`src/rtl/sd_clk_speed_ctrl_pkg.sv`:
```
// Shared definitions for the SD clock speed controller: speed codes, FSM states
// and the width of the gap/settle counter.
package sd_clk_pkg;

    localparam int CNT_W  = 8;
    localparam int N_SPD  = 5;

    localparam logic [2:0] SD_SPD_400K = 3'd0;
    localparam logic [2:0] SD_SPD_25M  = 3'd1;
    localparam logic [2:0] SD_SPD_50M  = 3'd2;
    localparam logic [2:0] SD_SPD_100M = 3'd3;
    localparam logic [2:0] SD_SPD_200M = 3'd4;

    typedef enum logic [1:0] {
        ST_IDLE   = 2'd0,
        ST_GATE   = 2'd1,
        ST_SETTLE = 2'd2
    } sd_clk_state_e;

endpackage

```
`src/rtl/sd_clk_speed_ctrl_if.sv`:
```
// Speed-change request handshake between the SD command/init controller (master)
// and the clock speed controller (slave).
interface sd_clk_speed_ctrl_if;

    logic       I_REQ_VALID;
    logic [2:0] I_REQ_SPEED;
    logic       O_REQ_READY;
    logic       O_DONE;
    logic       O_ERR;

    modport master (
        output I_REQ_VALID, I_REQ_SPEED,
        input  O_REQ_READY, O_DONE, O_ERR
    );

    modport slave (
        input  I_REQ_VALID, I_REQ_SPEED,
        output O_REQ_READY, O_DONE, O_ERR
    );

endinterface

```
`src/rtl/sd_clk_speed_ctrl_onehot_dec.sv`:
```
// Speed code to one-hot mux enable decoder; all-zero when blanked or for codes
// outside the table. Purely combinational, registered by the parent.
module sd_clk_onehot_dec
    import sd_clk_pkg::*;
(
    input  logic [2:0]       code,
    input  logic             blank,
    output logic [N_SPD-1:0] onehot
);

    // NOTE: every signal written in an always_comb gets a default first so no
    // path through the block can leave it unassigned and infer a latch.
    always_comb begin
        onehot = '0;
        if (!blank) begin
            case (code)
                SD_SPD_400K: onehot = 5'b00001;
                SD_SPD_25M:  onehot = 5'b00010;
                SD_SPD_50M:  onehot = 5'b00100;
                SD_SPD_100M: onehot = 5'b01000;
                SD_SPD_200M: onehot = 5'b10000;
                default:     onehot = '0;
            endcase
        end
    end

endmodule

```
`src/rtl/sd_clk_speed_ctrl.sv`:
```
// Break-before-make SD clock speed controller: drops every mux enable for a gap,
// raises the new one, waits for it to settle, then reports the clock stable.
module sd_clk_speed_ctrl
    import sd_clk_pkg::*;
#(
    parameter int GAP_CYC    = 16,
    parameter int SETTLE_CYC = 64,
    parameter int MAX_SPEED  = 4
) (
    input  logic                 CLK_25M,
    input  logic                 SYS_RST,
    sd_clk_speed_ctrl_if.slave   req_if,
    output logic                 O_CLK_OK,
    output logic [2:0]           O_SPEED,
    output logic                 O_EN_400K,
    output logic                 O_EN_25M,
    output logic                 O_EN_50M,
    output logic                 O_EN_100M,
    output logic                 O_EN_200M
);

    localparam logic [CNT_W-1:0] GAP_LAST    = CNT_W'(GAP_CYC - 1);
    localparam logic [CNT_W-1:0] SETTLE_LAST = CNT_W'(SETTLE_CYC - 1);
    localparam logic [2:0]       MAX_CODE    = 3'(MAX_SPEED);

    sd_clk_state_e    state_q, state_d;
    logic [CNT_W-1:0] cnt_q, cnt_d;
    logic [2:0]       speed_q, speed_d;
    logic [2:0]       req_q, req_d;
    logic [N_SPD-1:0] en_q, en_d;
    logic             clk_ok_q, clk_ok_d;
    logic             ready_q, ready_d;
    logic             done_q, done_d;
    logic             err_q, err_d;
    logic             from_req_q, from_req_d;

    logic accept;
    logic in_range;
    logic same_spd;

    assign accept   = req_if.I_REQ_VALID && ready_q && (state_q == ST_IDLE);
    assign in_range = (req_if.I_REQ_SPEED <= MAX_CODE);
    assign same_spd = (req_if.I_REQ_SPEED == speed_q);

    // NOTE: state is updated with non-blocking assignments so every flop samples
    // the pre-edge values regardless of statement order.
    always_ff @(posedge CLK_25M or posedge SYS_RST) begin
        if (SYS_RST) begin
            state_q    <= ST_SETTLE;
            cnt_q      <= '0;
            speed_q    <= SD_SPD_400K;
            req_q      <= SD_SPD_400K;
            en_q       <= 5'b00001;
            clk_ok_q   <= 1'b0;
            ready_q    <= 1'b0;
            done_q     <= 1'b0;
            err_q      <= 1'b0;
            from_req_q <= 1'b0;
        end else begin
            state_q    <= state_d;
            cnt_q      <= cnt_d;
            speed_q    <= speed_d;
            req_q      <= req_d;
            en_q       <= en_d;
            clk_ok_q   <= clk_ok_d;
            ready_q    <= ready_d;
            done_q     <= done_d;
            err_q      <= err_d;
            from_req_q <= from_req_d;
        end
    end

    always_comb begin
        state_d = state_q;
        case (state_q)
            ST_IDLE:   if (accept && in_range && !same_spd) state_d = ST_GATE;
            ST_GATE:   if (cnt_q == GAP_LAST)               state_d = ST_SETTLE;
            ST_SETTLE: if (cnt_q == SETTLE_LAST)            state_d = ST_IDLE;
            default:                                        state_d = ST_SETTLE;
        endcase
    end

    // Counter restarts on every state change; IDLE keeps it parked at zero.
    always_comb begin
        cnt_d      = cnt_q;
        speed_d    = speed_q;
        req_d      = req_q;
        from_req_d = from_req_q;
        if (state_d != state_q || state_q == ST_IDLE) begin
            cnt_d = '0;
        end else begin
            cnt_d = cnt_q + CNT_W'(1);
        end
        if (accept) begin
            req_d = req_if.I_REQ_SPEED;
        end
        if (state_q == ST_GATE && state_d == ST_SETTLE) begin
            speed_d    = req_q;
            from_req_d = 1'b1;
        end
        // READY stays low on the cycle a DONE/ERR is reported.
        ready_d  = (state_q == ST_IDLE) && (state_d == ST_IDLE) && !accept;
        clk_ok_d = (state_d == ST_IDLE);
        err_d    = accept && !in_range;
        done_d   = (accept && in_range && same_spd) ||
                   (state_q == ST_SETTLE && state_d == ST_IDLE && from_req_q);
    end

    sd_clk_onehot_dec u_dec (
        .code   (speed_d),
        .blank  (state_d == ST_GATE),
        .onehot (en_d)
    );

    assign req_if.O_REQ_READY = ready_q;
    assign req_if.O_DONE      = done_q;
    assign req_if.O_ERR       = err_q;
    assign O_CLK_OK           = clk_ok_q;
    assign O_SPEED            = speed_q;
    assign O_EN_400K          = en_q[0];
    assign O_EN_25M           = en_q[1];
    assign O_EN_50M           = en_q[2];
    assign O_EN_100M          = en_q[3];
    assign O_EN_200M          = en_q[4];

endmodule

```
`src/flat_wrapper.sv`:
```
// flat-port wrapper written by rule: the top's interface ports become plain ports
module sd_clk_speed_ctrl_flat import sd_clk_pkg::*;
#(
    parameter int GAP_CYC    = 16,
    parameter int SETTLE_CYC = 64,
    parameter int MAX_SPEED  = 4
)
  (CLK_25M, SYS_RST, O_CLK_OK, O_SPEED, O_EN_400K, O_EN_25M, O_EN_50M, O_EN_100M, O_EN_200M, req_if_I_REQ_VALID, req_if_I_REQ_SPEED, req_if_O_REQ_READY, req_if_O_DONE, req_if_O_ERR);
  sd_clk_speed_ctrl_if req_if_i ();
  input  logic CLK_25M;
  input  logic SYS_RST;
  output logic O_CLK_OK;
  output logic [2:0] O_SPEED;
  output logic O_EN_400K;
  output logic O_EN_25M;
  output logic O_EN_50M;
  output logic O_EN_100M;
  output logic O_EN_200M;
  input wire logic [$bits(req_if_i.I_REQ_VALID)-1:0] req_if_I_REQ_VALID;
  input wire logic [$bits(req_if_i.I_REQ_SPEED)-1:0] req_if_I_REQ_SPEED;
  output wire logic [$bits(req_if_i.O_REQ_READY)-1:0] req_if_O_REQ_READY;
  output wire logic [$bits(req_if_i.O_DONE)-1:0] req_if_O_DONE;
  output wire logic [$bits(req_if_i.O_ERR)-1:0] req_if_O_ERR;
  assign req_if_i.I_REQ_VALID = req_if_I_REQ_VALID;
  assign req_if_i.I_REQ_SPEED = req_if_I_REQ_SPEED;
  assign req_if_O_REQ_READY = req_if_i.O_REQ_READY;
  assign req_if_O_DONE = req_if_i.O_DONE;
  assign req_if_O_ERR = req_if_i.O_ERR;
  sd_clk_speed_ctrl #(.GAP_CYC(GAP_CYC), .SETTLE_CYC(SETTLE_CYC), .MAX_SPEED(MAX_SPEED)) u_core (.CLK_25M(CLK_25M), .SYS_RST(SYS_RST), .req_if(req_if_i), .O_CLK_OK(O_CLK_OK), .O_SPEED(O_SPEED), .O_EN_400K(O_EN_400K), .O_EN_25M(O_EN_25M), .O_EN_50M(O_EN_50M), .O_EN_100M(O_EN_100M), .O_EN_200M(O_EN_200M));
endmodule
```
`config.mk`:
```
export PLATFORM = asap7
export DESIGN_NAME = sd_clk_speed_ctrl_flat
export DESIGN_NICKNAME = d
export VERILOG_FILES = /design/src/rtl/sd_clk_speed_ctrl_pkg.sv /design/src/rtl/sd_clk_speed_ctrl_if.sv /design/src/rtl/sd_clk_speed_ctrl_onehot_dec.sv /design/src/rtl/sd_clk_speed_ctrl.sv /design/src/flat_wrapper.sv
export SDC_FILE = /design/constraint.sdc
export NUM_CORES = 1
export LEC_CHECK = 0
export ABC_AREA = 1
export BUFFER_PORTS_ARGS = -buffer_cell BUFx4_ASAP7_75t_R
export CAP_MARGIN = 10
export CORE_MARGIN = 1
export CORE_UTILIZATION = 30
export CORNER = WC
export CTS_BUF_LIST = BUFx2_ASAP7_75t_R BUFx4_ASAP7_75t_R BUFx8_ASAP7_75t_R
export DETAILED_ROUTE_END_ITERATION = 8
export PLACE_DENSITY = 0.46
export SETUP_SLACK_MARGIN = 10.0
export SYNTH_ARGS = -nofsm -noshare
export SYNTH_HDL_FRONTEND = slang
export SYNTH_SLANG_ARGS = --single-unit
```
`constraint.sdc`:
```
# times in ps, capacitances in fF
create_clock -name CLK_25M -period 1180 [get_ports CLK_25M]
set_input_delay 295 -clock CLK_25M [delete_from_list [all_inputs] [get_ports CLK_25M]]
set_output_delay 295 -clock CLK_25M [all_outputs]
set_load 10 [all_outputs]
```
======== After elaboration in Yosys (flattened, before gate mapping) ========
Index checks and enable logic that the tools add are counted.
storage, ports and cells
  flip-flop bits (word level) ............. 26
  input bits .............................. 6
  output and inout port bits .............. 12
  logic and storage cells ................. 51
operators by class
  $add $sub $neg .......................... 1
  $lt $le $gt $ge ......................... 1
  equal/unequal tests ..................... 12
  multiplexer cells ....................... 8
  reduce and logical (&&, ||, !) cells .... 19
operators by type and width
  operator                                               number
  case mux 5 bit (5 select lines)                        1
  logical AND 1 bit                                      11
  adder 8 x 1 -> 8 bit, second input constant            1
  == test 8 x 4 -> 1 bit, second input constant          1
  == test 8 x 6 -> 1 bit, second input constant          1
  two-way mux 8 bit                                      1
  == test 3 x 2 -> 1 bit, second input constant          2
  two-way mux 2 bit                                      3
  case mux 2 bit (3 select lines)                        1
  two-way mux 5 bit                                      1
  == test 2 x 1 -> 1 bit, second input constant          2
  == test 2 bit, second input constant                   2
  zero test 2 bit                                        2
  == test 3 x 1 -> 1 bit, second input constant          1
  == test 3 bit                                          1
  == test 3 bit, second input constant                   1
  less-or-equal comparator 3 bit, second input constant  1
  zero test 1 bit                                        3
  zero test 3 bit                                        1
  two-way mux 3 bit                                      1
  logical OR 1 bit                                       2
  inequality test 2 bit                                  1

======== Depth between registers and ports, before layout ========
Gate-level depths: netlist (run 1).
  depth after elaboration ................. 12
  mapped depth ............................ 9
  depth with buffers taken out ............ 9

======== Hierarchy ========
From an unflattened synthesis (run 1), not the netlist that was laid out.
unflattened totals
  cell total of the unflattened synthesis .. 136
  area, all modules ....................... 20.281 sq um
modules (own cells, without submodules)
  module             times used  cells an instance  area each (sq um)
  sd_clk_speed_ctrl  1           119                18.429
  sd_clk_onehot_dec  1           17                 1.852

======== Least setup slack after synthesis (run 1) ========
Ideal clock, no wire load.
  path kind ............................... input port to flip-flop
  start point ............................. in req_if_I_REQ_VALID
  end point ............................... reg u_core.en_q[0]
  setup time .............................. 36.6 ps
  arrival time ............................ 513.4 ps
  data required time ...................... 1143.4 ps
  slack ................................... 630.0 ps
  cell stages on the path ................. 8
  path buffers ............................ 0
  path through ............................ INVx1 -> NOR2x1 -> AND2x4 -> NAND2x2 -> NOR2x1 -> AOI21x1 -> OAI21x1 -> NOR2x1
between the ends
  word-level cells in the longest chain between the ends .. 12
  elaborated cells on any way between the ends .. 17
  classes of those cells .................. 6 x eq/ne; 5 x mux; 6 x reduce/logical
ends and longest elaborated chain
  item                                   RTL line                            RTL
  from (decl)                            flat_wrapper.sv:19                  input wire logic [$bits(req_if_i.I_REQ_VALID)-1:0] req_if_I_REQ_VALID;
  logical AND 1 bit * (2 in a row)       sd_clk_speed_ctrl.sv:41             assign accept = req_if.I_REQ_VALID && ready_q && (state_q == ST_IDLE);
  logical AND 1 bit * (2 in a row)       sd_clk_speed_ctrl.sv:76             ST_IDLE: if (accept && in_range && !same_spd) state_d = ST_GATE;
  two-way mux 2 bit *                    sd_clk_speed_ctrl.sv:76
  case mux 2 bit (3 select lines) *      sd_clk_speed_ctrl.sv:75             case (state_q)
  == test 2 bit                          sd_clk_speed_ctrl.sv:97             if (state_q == ST_GATE && state_d == ST_SETTLE) begin
  logical AND 1 bit                      sd_clk_speed_ctrl.sv:97
  two-way mux 3 bit                      sd_clk_speed_ctrl.sv:97
  == test 3 bit (tied with other cells)  sd_clk_speed_ctrl_onehot_dec.sv:16  case (code)
  case mux 5 bit (5 select lines)        sd_clk_speed_ctrl_onehot_dec.sv:16
  two-way mux 5 bit *                    sd_clk_speed_ctrl_onehot_dec.sv:15  if (!blank) begin
  named net u_core.en_d[0]               sd_clk_speed_ctrl.sv:30             logic [N_SPD-1:0] en_q, en_d;
  to (signal assigned)                   sd_clk_speed_ctrl.sv:64             en_q <= en_d;
  to (decl)                              sd_clk_speed_ctrl.sv:30
Mark *: on every way through the listed nets, which the timed path passes. The rest lies on a longest branch.
A chain may end at the register's enable or synchronous reset.

======== Worst setup path in the final report (run 1) ========
  start point ............................. reg u_core.speed_q[2] (netlist: u_core.O_SPEED[2])
  end point ............................... out O_SPEED[2]
RTL lines
  item                    RTL line                 RTL
  from (decl)             sd_clk_speed_ctrl.sv:28  logic [2:0] speed_q, speed_d;
  from (signal assigned)  sd_clk_speed_ctrl.sv:62  speed_q <= speed_d;
  to (decl)               flat_wrapper.sv:13       output logic [2:0] O_SPEED;
No word-level cell between the ends.

==> impl_metrics.yaml, run 1 <==
status:
  status: "finished clean"
pwr:
  vdd_drop_max_uv: 534
  powerDensity_mw_per_mm2: 2260
  combPwrFrac_pct: 43.1
  p_leak_uw: 0.276
  switchingPower_uw: 25.5
  p_int_uw: 33.0
  seqPwrFrac_pct: 43.6
  power_frac_clock_pct: 13.4
  switching_share_pct: 43.4
place:
  post-place-ws_ps: 570
  port-buffer-count: 17
  dp_hpwl_microns: 248
  place.gp.congestion: 0.507
routing:
  drcViolationCount: 0
  first_pass_iters: 2
  wire_per_inst_microns: 1.23
  drt_iter0_drc: 6
  viasPerCell: 4.80
  final_antenna_net_count: 0
  vias: 1214
  wirelength_microns: 310
clocking:
  clockBufferDepth: 2
  cts_resized: 0
  cts_hold_buf: 0
  clk_pin_slew_worst_paths_ps: 66
  cts.sinks: 26
  cts_tree: "done"
  clkLatencyLatePin_ps: 74
  numCtsBuffers: 3
  h-tree-depth: 1
  root_buffer: "BUFx2"
  cts_setup_buffers: 0
synthesis:
  synth_area_leaders: "DFFASRHQNx1 46%, NAND2x1 9.9%, NOR2x1 8.7%, NAND2x2 5.5%, INVx1 5.4%"
  synth_area_sq_um: 21.2
  ys_types: 24
  syn_area_per_cell_sq_um: 0.143
  yosys_warnings: 1
  synth_cells: 148
  yosys_register_bits: 26
  yosys.area.top_type_share_pct: 46.5
  synth_top_area_cell: "DFFASRHQNx1"
  ys_seq_area_share_pct: 46.5
global_route:
  grt_pass1_vias: 1194
  grt_max_degree: 27
  grt_pass1_wl_microns: 539
  grt_usage_pct: 3.76
  grt_overflow: 0
timing:
  period_needed_ps: 588
  hold_viol_final: 0
  finalSetupViolCount: 0
  layout_setup_ws_ps: 592
  grt_setup_unrepaired: "no"
  setup_tns_ps: 0
  max_slew.worst_pin.slew_ps: 181
  slew_headroom_pct: 43.5
  worst_clock_skew_ps: 8.28
  fmax_ghz: 1.70
  finalMaxSlewViolations: 0
  fin_crit_sh_pct: 49.8
floorplanning:
  ios: 18
  fp-row-count: 30
  fp.dieArea_sq_um: 108
  die_y_microns: 10.4
  fp.coreArea_sq_um: 67.8
  die_w_microns: 10.4
  initial_core_util_pct: 31.3
setup_path:
  critPathSlowestCell: "DFFASRHQNx1"
  cpPeakStageDelay_ps: 123
  worstReg2RegEnd: "u_core.en_q[3]"
  reg2reg_from: "u_core.state_q[0]"
  path_cells: "INVx1, BUFx4"
  endpoint_kind: "output port"
  r2r_slack_ps: 762
  worstPathArrival_ps: 293
  cp_max_fo: 3
  reg2reg_depth: 7
  crit_type: "reg2out"
  worst-path-buf-inv: 2
  worstSetupStartpointType: "flip-flop"
  cpLargestDelayFamily: "flip-flops"
  crit_required_ps: 885
finish:
  multi_input_area_sq_um: 9.97
  area_growth_pct: 22.6
  regArea_sq_um: 9.86
  antenna_cells: 0
  fin_nets: 201
  fillCellCount: 355
  layout-drive-gt1-share_pct: 26.9
hold_path:
  hold_path.class: "reg2reg"
  hold_start: "u_core.from_req_q"
  hold_depth: 1
  hold_end: "u_core.from_req_q"
job:
  maxCapViolCount: 0
[layout by cell type, fill, tap and decap left out, types with 3 or more instances in the layout]
cell type	count
INVx1	26
DFFASRHQNx1	26
TIEHIx1	26
NAND2x1	24
NOR2x1	21
BUFx4	17
NAND2x2	8
AND2x2	6
AND3x1	5
AO21x1	4
OAI21x1	4
XOR2x2	4
BUFx2	4
AND2x4	3
[routing by layer]
layer	share of wire, %	track usage, %	wire length (microns)
M5	1.3	0.922	4
M3	47	7.07	146
M2	44	8.92	135
M7	0	0	0
M4	7.1	1.48	22
M6	0	0	0
[power groups by stage]
stage / Sequential (uW) / Combinational, uW / Clock (uW)
finish: 25.6 / 25.3 / 7.88
global route: 26.1 / 26.8 / 8.49
CTS: 25.8 / 25.6 / 8.15
detailed placement: 26.3 / 25.5 / 0
global placement: 26.1 / 25.4 / 0
floorplan: 25.6 / 21.5 / 0
[synth_stat cells (all sizes together)]
cell type and n:
INV 28, XNOR2 1, NAND2 32, AND2 9
TIEHI 1, AOI21 2, OR3 1, NAND3 1
XOR2 4, OA211 1, NOR3 3, OAI21 4
BUF 1, AO21 4, NOR2 23, OR2 1
AND3 5, DFFASRHQN 26, OA21 1
[worst reg2reg max path: stages, from the launching register on]
cell and delay (ps):
DFFASRHQNx1 147, AND2x4 56, AND2x4 39, NAND2x2 21
NOR2x1 21, AOI21x1 42, OAI21x1 50, NOR2x1 24
[cells by family (layout without fill, tap and decap cells)]
kind of cell / after synthesis / count (layout) / share of synthesized area (%)
AND/OR/NAND/NOR: 75 / 75 / 37.3
buffers and inverters: 29 / 49 / 6.26
flip-flops: 26 / 26 / 46.5
AO/OA/AOI/OAI: 12 / 12 / 5.98
XOR/XNOR: 5 / 5 / 3.78
other: 1 / 26 / 0.206
[metrics by stage]
stage               std cells  hold WS [ps]  cell area, sq um  utilization [%]  total power, uW
global placement          250          81.1              25.8             38.0             51.5
global route              253          83.8              26.0             38.3             61.4
finish                    253          80.3              26.0             38.3             58.9
CTS                       253          80.2              26.0             38.3             59.5
floorplan                 173          77.4              22.3                -             47.1
detailed placement        250          82.0              25.8             38.0             51.8
[worst max path at each step]
| stage | from | endpoint | slack, ps | depth (start not counted) |
|---|---|---|---|---|
| final | u_core.O_SPEED[2] | O_SPEED[2] | 592 | 2 |
| after global routing | u_core.O_SPEED[0] | O_SPEED[0] | 582 | 2 |
| after CTS | u_core.O_SPEED[2] | O_SPEED[2] | 589 | 2 |
| after detailed placement | req_if_I_REQ_SPEED[1] | u_core.en_q[2] | 570 | 7 |
| after global placement | req_if_I_REQ_SPEED[1] | u_core.en_q[3] | 573 | 7 |
| after floorplan | req_if_I_REQ_VALID | u_core.en_q[0] | 630 | 8 |
[cell type report]
class	count	share of cell area [%]
Tap cell	60	6.73
Multi-Input combinational cell	92	38.4
Tie cell	26	4.37
Sequential cell	26	37.9
Clock buffer	3	0.841
Timing Repair Buffer	18	6.95
Inverter	28	4.82
[sequential cells by signal, indices dropped and copies added, names as in the netlist, 2 cells and up]
register	flops
u_core.O_SPEED	3
u_core.en_q	5
u_core.req_q	3
u_core.cnt_q	8
u_core.state_q	2
Note: power is estimated with default switching activity, not from simulation.
==> inputs of run 2 (changes only) <==
--- a/config.mk
+++ b/config.mk
@@ -13,7 +13,7 @@
 export CORNER = WC
 export CTS_BUF_LIST = BUFx2_ASAP7_75t_R BUFx4_ASAP7_75t_R BUFx8_ASAP7_75t_R
 export DETAILED_ROUTE_END_ITERATION = 8
-export PLACE_DENSITY = 0.46
+export PLACE_DENSITY = 0.48
 export SETUP_SLACK_MARGIN = 10.0
 export SYNTH_ARGS = -nofsm -noshare
 export SYNTH_HDL_FRONTEND = slang
==> constraint.sdc (replaced) <==
# times in ps, capacitances in fF
create_clock -name CLK_25M -period 516 [get_ports CLK_25M]
set_input_delay 129 -clock CLK_25M [delete_from_list [all_inputs] [get_ports CLK_25M]]
set_output_delay 129 -clock CLK_25M [all_outputs]
set_load 10 [all_outputs]
==> impl_metrics.yaml, run 2 (same netlist as run 1, synthesis figures left out) <==
global_route:
  grt_pass1_vias: 1180
  grt_pass1_wl_microns: 546
  grt_max_degree: 16
  use_m3_pct: 6.79
  grt_overflow: 0
  busiest_layer: "M2"
  m4_usage_pct: 1.33
  grt_use_m2_pct: 10.1
  grt_usage_pct: 3.90
timing:
  setup_tns_ps: 0
  hold_viol_final: 0
  fin_crit_sh_pct: 82.0
  finalMaxSlewViolations: 0
  finalSetupViolCount: 0
  slew_headroom_pct: 39.5
  fmax_ghz: 2.36
  max_slew.worst_pin.slew_ps: 193
  period_needed_ps: 423
  worst_clock_skew_ps: 7.88
  grt_setup_unrepaired: "no"
finish:
  instances_no_fill: 255
  layout-drive-gt1-share_pct: 27.7
  largest_reg_flops: 8
  fillCellCount: 359
  area_growth_pct: 23.4
  fin_nets: 202
  top_register: "u_core.cnt_q"
  top_regs: "u_core.cnt_q x8, u_core.en_q x5"
  layout_common_cells: "26 x INVx1, 26 x DFFASRHQNx1, 26 x TIEHIx1, 24 x NAND2x1, 21 x NOR2x1"
  antenna_cells: 0
floorplanning:
  ios: 18
  fp.dieArea_sq_um: 108
  die_y_microns: 10.4
  fp-row-count: 30
  initial_core_util_pct: 31.3
  fp.coreArea_sq_um: 67.8
  die_w_microns: 10.4
clocking:
  cts_tree: "done"
  clockBufferDepth: 2
  numCtsBuffers: 3
  cts_setup_buffers: 0
  clk_pin_slew_worst_paths_ps: 72
  cts_resized: 0
  h-tree-depth: 1
  cts_hold_buf: 0
  root_buffer: "BUFx2"
  cts.sinks: 26
  clkLatencyLatePin_ps: 77
place:
  dp_cells: 251
  place.gp.congestion: 0.498
  dp_hpwl_microns: 261
  port-buffer-count: 17
routing:
  first_pass_iters: 2
  drcViolationCount: 0
  drt_iter0_drc: 24
  m4_length_microns: 19
  wire_per_inst_microns: 1.26
  viasPerCell: 4.76
  final_antenna_net_count: 0
  vias: 1214
  wirelength_microns: 322
  wl_m3_microns: 136
  wl_m2_microns: 159
setup_path:
  setup.worst_path.start: "u_core.O_SPEED[2]"
  crit_type: "reg2out"
  critPathSlowestCell: "DFFASRHQNx1"
  reg2reg_depth: 7
  worstReg2RegEnd: "u_core.en_q[1]"
  reg2reg_from: "u_core.state_q[1]"
  worstPathArrival_ps: 294
  r2r_slack_ps: 100
  worstSetupStartpointType: "flip-flop"
  cpLargestDelayFamily: "flip-flops"
  endpoint: "O_SPEED[2]"
  endpoint_kind: "output port"
  cp_max_fo: 3
  cpPeakStageDelay_ps: 125
  path_depth: 2
  path_cells: "INVx1, BUFx4"
  worst-path-buf-inv: 2
  crit_required_ps: 387
pwr:
  powerDensity_mw_per_mm2: 5210
  vdd_drop_max_uv: 1290
  p_leak_uw: 0.279
  total_power_uw: 136
status:
  status: "finished clean"
hold_path:
  hold_path.class: "reg2reg"
job:
  maxCapViolCount: 0
## run 2: changes by cell type in the layout (fill, tap and decap cells not counted)
cell / previous run / this run
BUFx3: 0 / 1
INVx3: 0 / 1
## run 2: area by class of cell
class	count	area [sq um]	share of cell area, %
multi-input combinational	92	9.97	38.1
sequential	26	9.86	37.7
timing repair buffer	19	1.90	7.25
tap	60	1.75	6.69
inverter	28	1.25	4.79
tie	26	1.14	4.35
clock buffer	3	0.219	0.836
clock inverter	1	0.0729	0.279
## run 2: per-layer routing
metal | vias to the layer above | part of all wire (%)
M1 | 502 | -
M2 | 671 | 49
M3 | 34 | 42
M4 | 7 | 5.9
M5 | 0 | 1.9
M6 | 0 | 0
M7 | - | 0
## run 2: how the worst min path moves through the flow
stage	from	end	slack (ps)	depth (start not counted)
floorplan	u_core.from_req_q	u_core.from_req_q	77	1
global placement	u_core.from_req_q	u_core.from_req_q	84	1
detailed placement	u_core.from_req_q	u_core.from_req_q	83	1
CTS	u_core.from_req_q	u_core.from_req_q	81	1
global route	req_if_I_REQ_SPEED[2]	u_core.req_q[2]	79	2
finish	u_core.from_req_q	u_core.from_req_q	81	1
## run 2: power by group
| group | switching, uW | internal (uW) | leakage (uW) |
|---|---|---|---|
| registers | 10.4 | 47.6 | 0.0529 |
| clock network | 14.7 | 5.46 | 0.00389 |
| logic | 34.6 | 23.4 | 0.222 |
| total | 59.6 | 76.5 | 0.279 |
## run 2: worst reg2reg max path, delay by kind of cell (launching register included)
kind	cells	stage delay [ps]
AO/OA/AOI/OAI	2	91
AND/OR/NAND/NOR	5	156
flip-flops	1	145
## run 2: stage by stage
step / hold WS [ps] / setup WS (ps) / utilization [%] / area [sq um]
final: 81.5 / 92.8 / 38.6 / 26.2
after floorplan: 77.4 / 120 / - / 22.3
after detailed placement: 83.2 / 69.3 / 38.2 / 25.9
after CTS: 80.9 / 86.9 / 38.6 / 26.2
after global placement: 84.4 / 74.2 / 38.2 / 25.9
after global routing: 79.3 / 74.7 / 38.6 / 26.2
==> inputs of run 3 (changes only) <==
--- a/config.mk
+++ b/config.mk
@@ -5,7 +5,7 @@
 export SDC_FILE = /design/constraint.sdc
 export NUM_CORES = 1
 export LEC_CHECK = 0
-export ABC_AREA = 1
+export ABC_AREA = 0
 export BUFFER_PORTS_ARGS = -buffer_cell BUFx4_ASAP7_75t_R
 export CAP_MARGIN = 10
 export CORE_MARGIN = 1
@@ -13,7 +13,7 @@
 export CORNER = WC
 export CTS_BUF_LIST = BUFx2_ASAP7_75t_R BUFx4_ASAP7_75t_R BUFx8_ASAP7_75t_R
 export DETAILED_ROUTE_END_ITERATION = 8
-export PLACE_DENSITY = 0.48
+export PLACE_DENSITY = 0.47
 export SETUP_SLACK_MARGIN = 10.0
 export SYNTH_ARGS = -nofsm -noshare
 export SYNTH_HDL_FRONTEND = slang
==> constraint.sdc (replaced) <==
# times in ps, capacitances in fF
create_clock -name CLK_25M -period 420 [get_ports CLK_25M]
set_input_delay 105 -clock CLK_25M [delete_from_list [all_inputs] [get_ports CLK_25M]]
set_output_delay 105 -clock CLK_25M [all_outputs]
set_load 10 [all_outputs]
==> impl_metrics.yaml, run 3 <==
global_route:
  busiest_layer: "M2"
  grt_use_m2_pct: 10.1
  grt_usage_pct: 4.15
  grt_max_degree: 15
  use_m3_pct: 7.66
  grt_pass1_wl_microns: 519
  grt_overflow: 0
  m4_usage_pct: 1.01
  grt_pass1_vias: 1149
setup_path:
  worst-path-buf-inv: 1
  reg2reg_from: "u_core.cnt_q[3]"
  r2r_slack_ps: -19
  worstReg2RegEnd: "u_core.en_q[0]"
  path_cells: "OR4x2, BUFx6f, OR3x1, AO32x1, AOI211x1, AND3x2"
  cpPeakStageDelay_ps: 106
  cp_max_fo: 3
  cpLargestDelayFamily: "simple AND/OR/NAND/NOR gates"
  critPathSlowestCell: "DFFASRHQNx1"
  worstSetupStartpointType: "flip-flop"
  reg2reg_depth: 6
  crit_type: "reg2reg"
  endpoint_kind: "flip-flop"
  worstPathArrival_ps: 486
  crit_required_ps: 467
floorplanning:
  initial_core_util_pct: 31.1
  ios: 18
  fp-row-count: 28
  die_w_microns: 9.78
  fp.dieArea_sq_um: 95.7
  fp.coreArea_sq_um: 58.4
  die_y_microns: 9.78
clocking:
  h-tree-depth: 1
  cts_hold_buf: 0
  root_buffer: "BUFx2"
  cts.sinks: 26
  cts_tree: "done"
  clk_pin_slew_worst_paths_ps: 64
  numCtsBuffers: 3
  clkLatencyLatePin_ps: 73
  clockBufferDepth: 2
synthesis:
  ys_seq_area_share_pct: 54.3
  synth_fa_ha_area_share_pct: 0
  synth_xor_area_share_pct: 4.41
  synth_top_area_cell: "DFFASRHQNx1"
  synth.most_common_cell: "DFFASRHQNx1"
  synth_flop_cell: "DFFASRHQNx1"
  async_reset_ff_share_pct: 100
  synth_area_leaders: "DFFASRHQNx1 54%, NAND2x1 5.3%, INVx1 4.6%, OR3x1 3.4%, NOR2x1 2.9%"
  yosys.area.top_type_share_pct: 54.3
  syn_area_per_cell_sq_um: 0.154
  synth_cells: 118
  yosys_warnings: 1
  synth_comb_area_leader: "simple AND/OR/NAND/NOR gates"
  ys_types: 28
  synth_area_sq_um: 18.2
  synth_commonest_cells: "26 x DFFASRHQNx1, 19 x INVx1, 11 x NAND2x1, 7 x OR3x1, 6 x NOR2x1"
  synth_compound_area_share_pct: 10.0
  yosys_register_bits: 26
  synthSimpleGateAreaFrac_pct: 24.1
hold_path:
  hold_end: "u_core.req_if.O_REQ_READY"
  hold_path.class: "in2reg"
  hold_start: "req_if_I_REQ_VALID"
  hold_depth: 2
status:
  status: "finished with violations"
  failed_checks: "negative setup slack"
routing:
  viasPerCell: 4.91
  final_antenna_net_count: 0
  drcViolationCount: 0
  vias: 1197
  first_pass_iters: 2
  drt_iter0_drc: 12
  wirelength_microns: 307
  wire_per_inst_microns: 1.26
timing:
  finalSetupViolCount: 6
  slew_headroom_pct: 40.1
  period_needed_ps: 439
  fmax_ghz: 2.28
  layout_setup_ws_ps: -18.6
  max_slew.worst_pin.slew_ps: 192
  hold_viol_final: 0
  fin_crit_sh_pct: 104
  finalMaxSlewViolations: 0
  grt_setup_unrepaired: "yes"
  worst_clock_skew_ps: 8.43
finish:
  layout_common_cells: "26 x DFFASRHQNx1, 26 x TIEHIx1, 23 x BUFx2, 18 x INVx1, 16 x BUFx4"
  top_regs: "u_core.cnt_q x8, u_core.en_q x5"
  antenna_cells: 0
  layout-drive-gt1-share_pct: 40.4
  final_area_sq_um: 24.9
  fin_nets: 196
  top_register: "u_core.cnt_q"
  largest_reg_flops: 8
  area_growth_pct: 36.8
pwr:
  total_power_uw: 209
  p_leak_uw: 0.280
  vdd_drop_max_uv: 1400
  powerDensity_mw_per_mm2: 8400
place:
  dpl-instance-area_sq_um: 24.2
  dp_hpwl_microns: 253
  place.gp.congestion: 0.505
  port-buffer-count: 17
job:
  maxCapViolCount: 0
[run 3: repair_timing]
action / 4_1_cts / 5_1_grt
setup buffers: 3 / 0
gates resized for setup: 6 / 4
pin swaps: 7 / 8
endpoints found under the setup margin: 10 / 16
[run 3: final cells by class]
class                      instances  area [sq um]
clock buffer                       3         0.219
fill                             314          33.5
inverter                          21         0.991
multi-input combinational         68          7.00
sequential                        26          9.86
tap                               56          1.63
tie                               26          1.14
timing repair buffer              44          4.02
[run 3: how the worst max path moves through the flow]
stage | cells after the start | slack [ps] | startpoint | to
after floorplan | 6 | -27 | u_core.cnt_q[0] | u_core.en_q[0]
after global placement | 6 | -14 | u_core.cnt_q[3] | u_core.en_q[1]
after detailed placement | 6 | -12 | u_core.cnt_q[1] | u_core.en_q[0]
after CTS | 6 | -18 | u_core.cnt_q[0] | u_core.en_q[0]
after global routing | 6 | -28 | u_core.cnt_q[1] | u_core.en_q[4]
final | 6 | -19 | u_core.cnt_q[3] | u_core.en_q[0]
[run 3: cells by family (layout without fill, tap and decap cells)]
group                     count (synthesis)  count (layout)
AOI/OAI and AO/OA                        16              16
xor gates and xnor gates                  5               5
buffers and inverters                    23              68
DFF                                      26              26
other                                     1              26
and+or+nand+nor                          47              47
[run 3: where the power goes]
part / switching, uW / internal, uW / total, uW
sequential: 8.05 / 65.7 / 73.8
clock: 15.8 / 5.82 / 21.6
combinational: 62.7 / 50.4 / 113
total: 86.6 / 122 / 209
[run 3: stage by stage]
| stage | std cells | setup slack [ps] | utilization (%) | setup TNS [ps] | hold WS, ps |
|---|---|---|---|---|---|
| 6_report | 244 | -18.6 | 42.6 | -71.3 | 40.4 |
| 5_1_grt | 244 | -27.6 | 42.6 | -141 | 38.3 |
| 4_1_cts | 244 | -17.7 | 42.4 | -83.2 | 39.5 |
| 3_5_place_dp | 238 | -12.2 | 41.4 | -35.8 | 78.6 |
| 3_3_place_gp | 238 | -14.1 | 41.4 | -41.4 | 78.0 |
| 2_1_floorplan | 143 | -27.0 | - | -127 | 75.8 |
[run 3: per-layer routing]
metal  vias to the layer above  wire (microns)
M3                          38             142
M4                          10              14
M5                           0              10
M7                           -               0
M1                         493               -
M6                           0               0
M2                         656             139
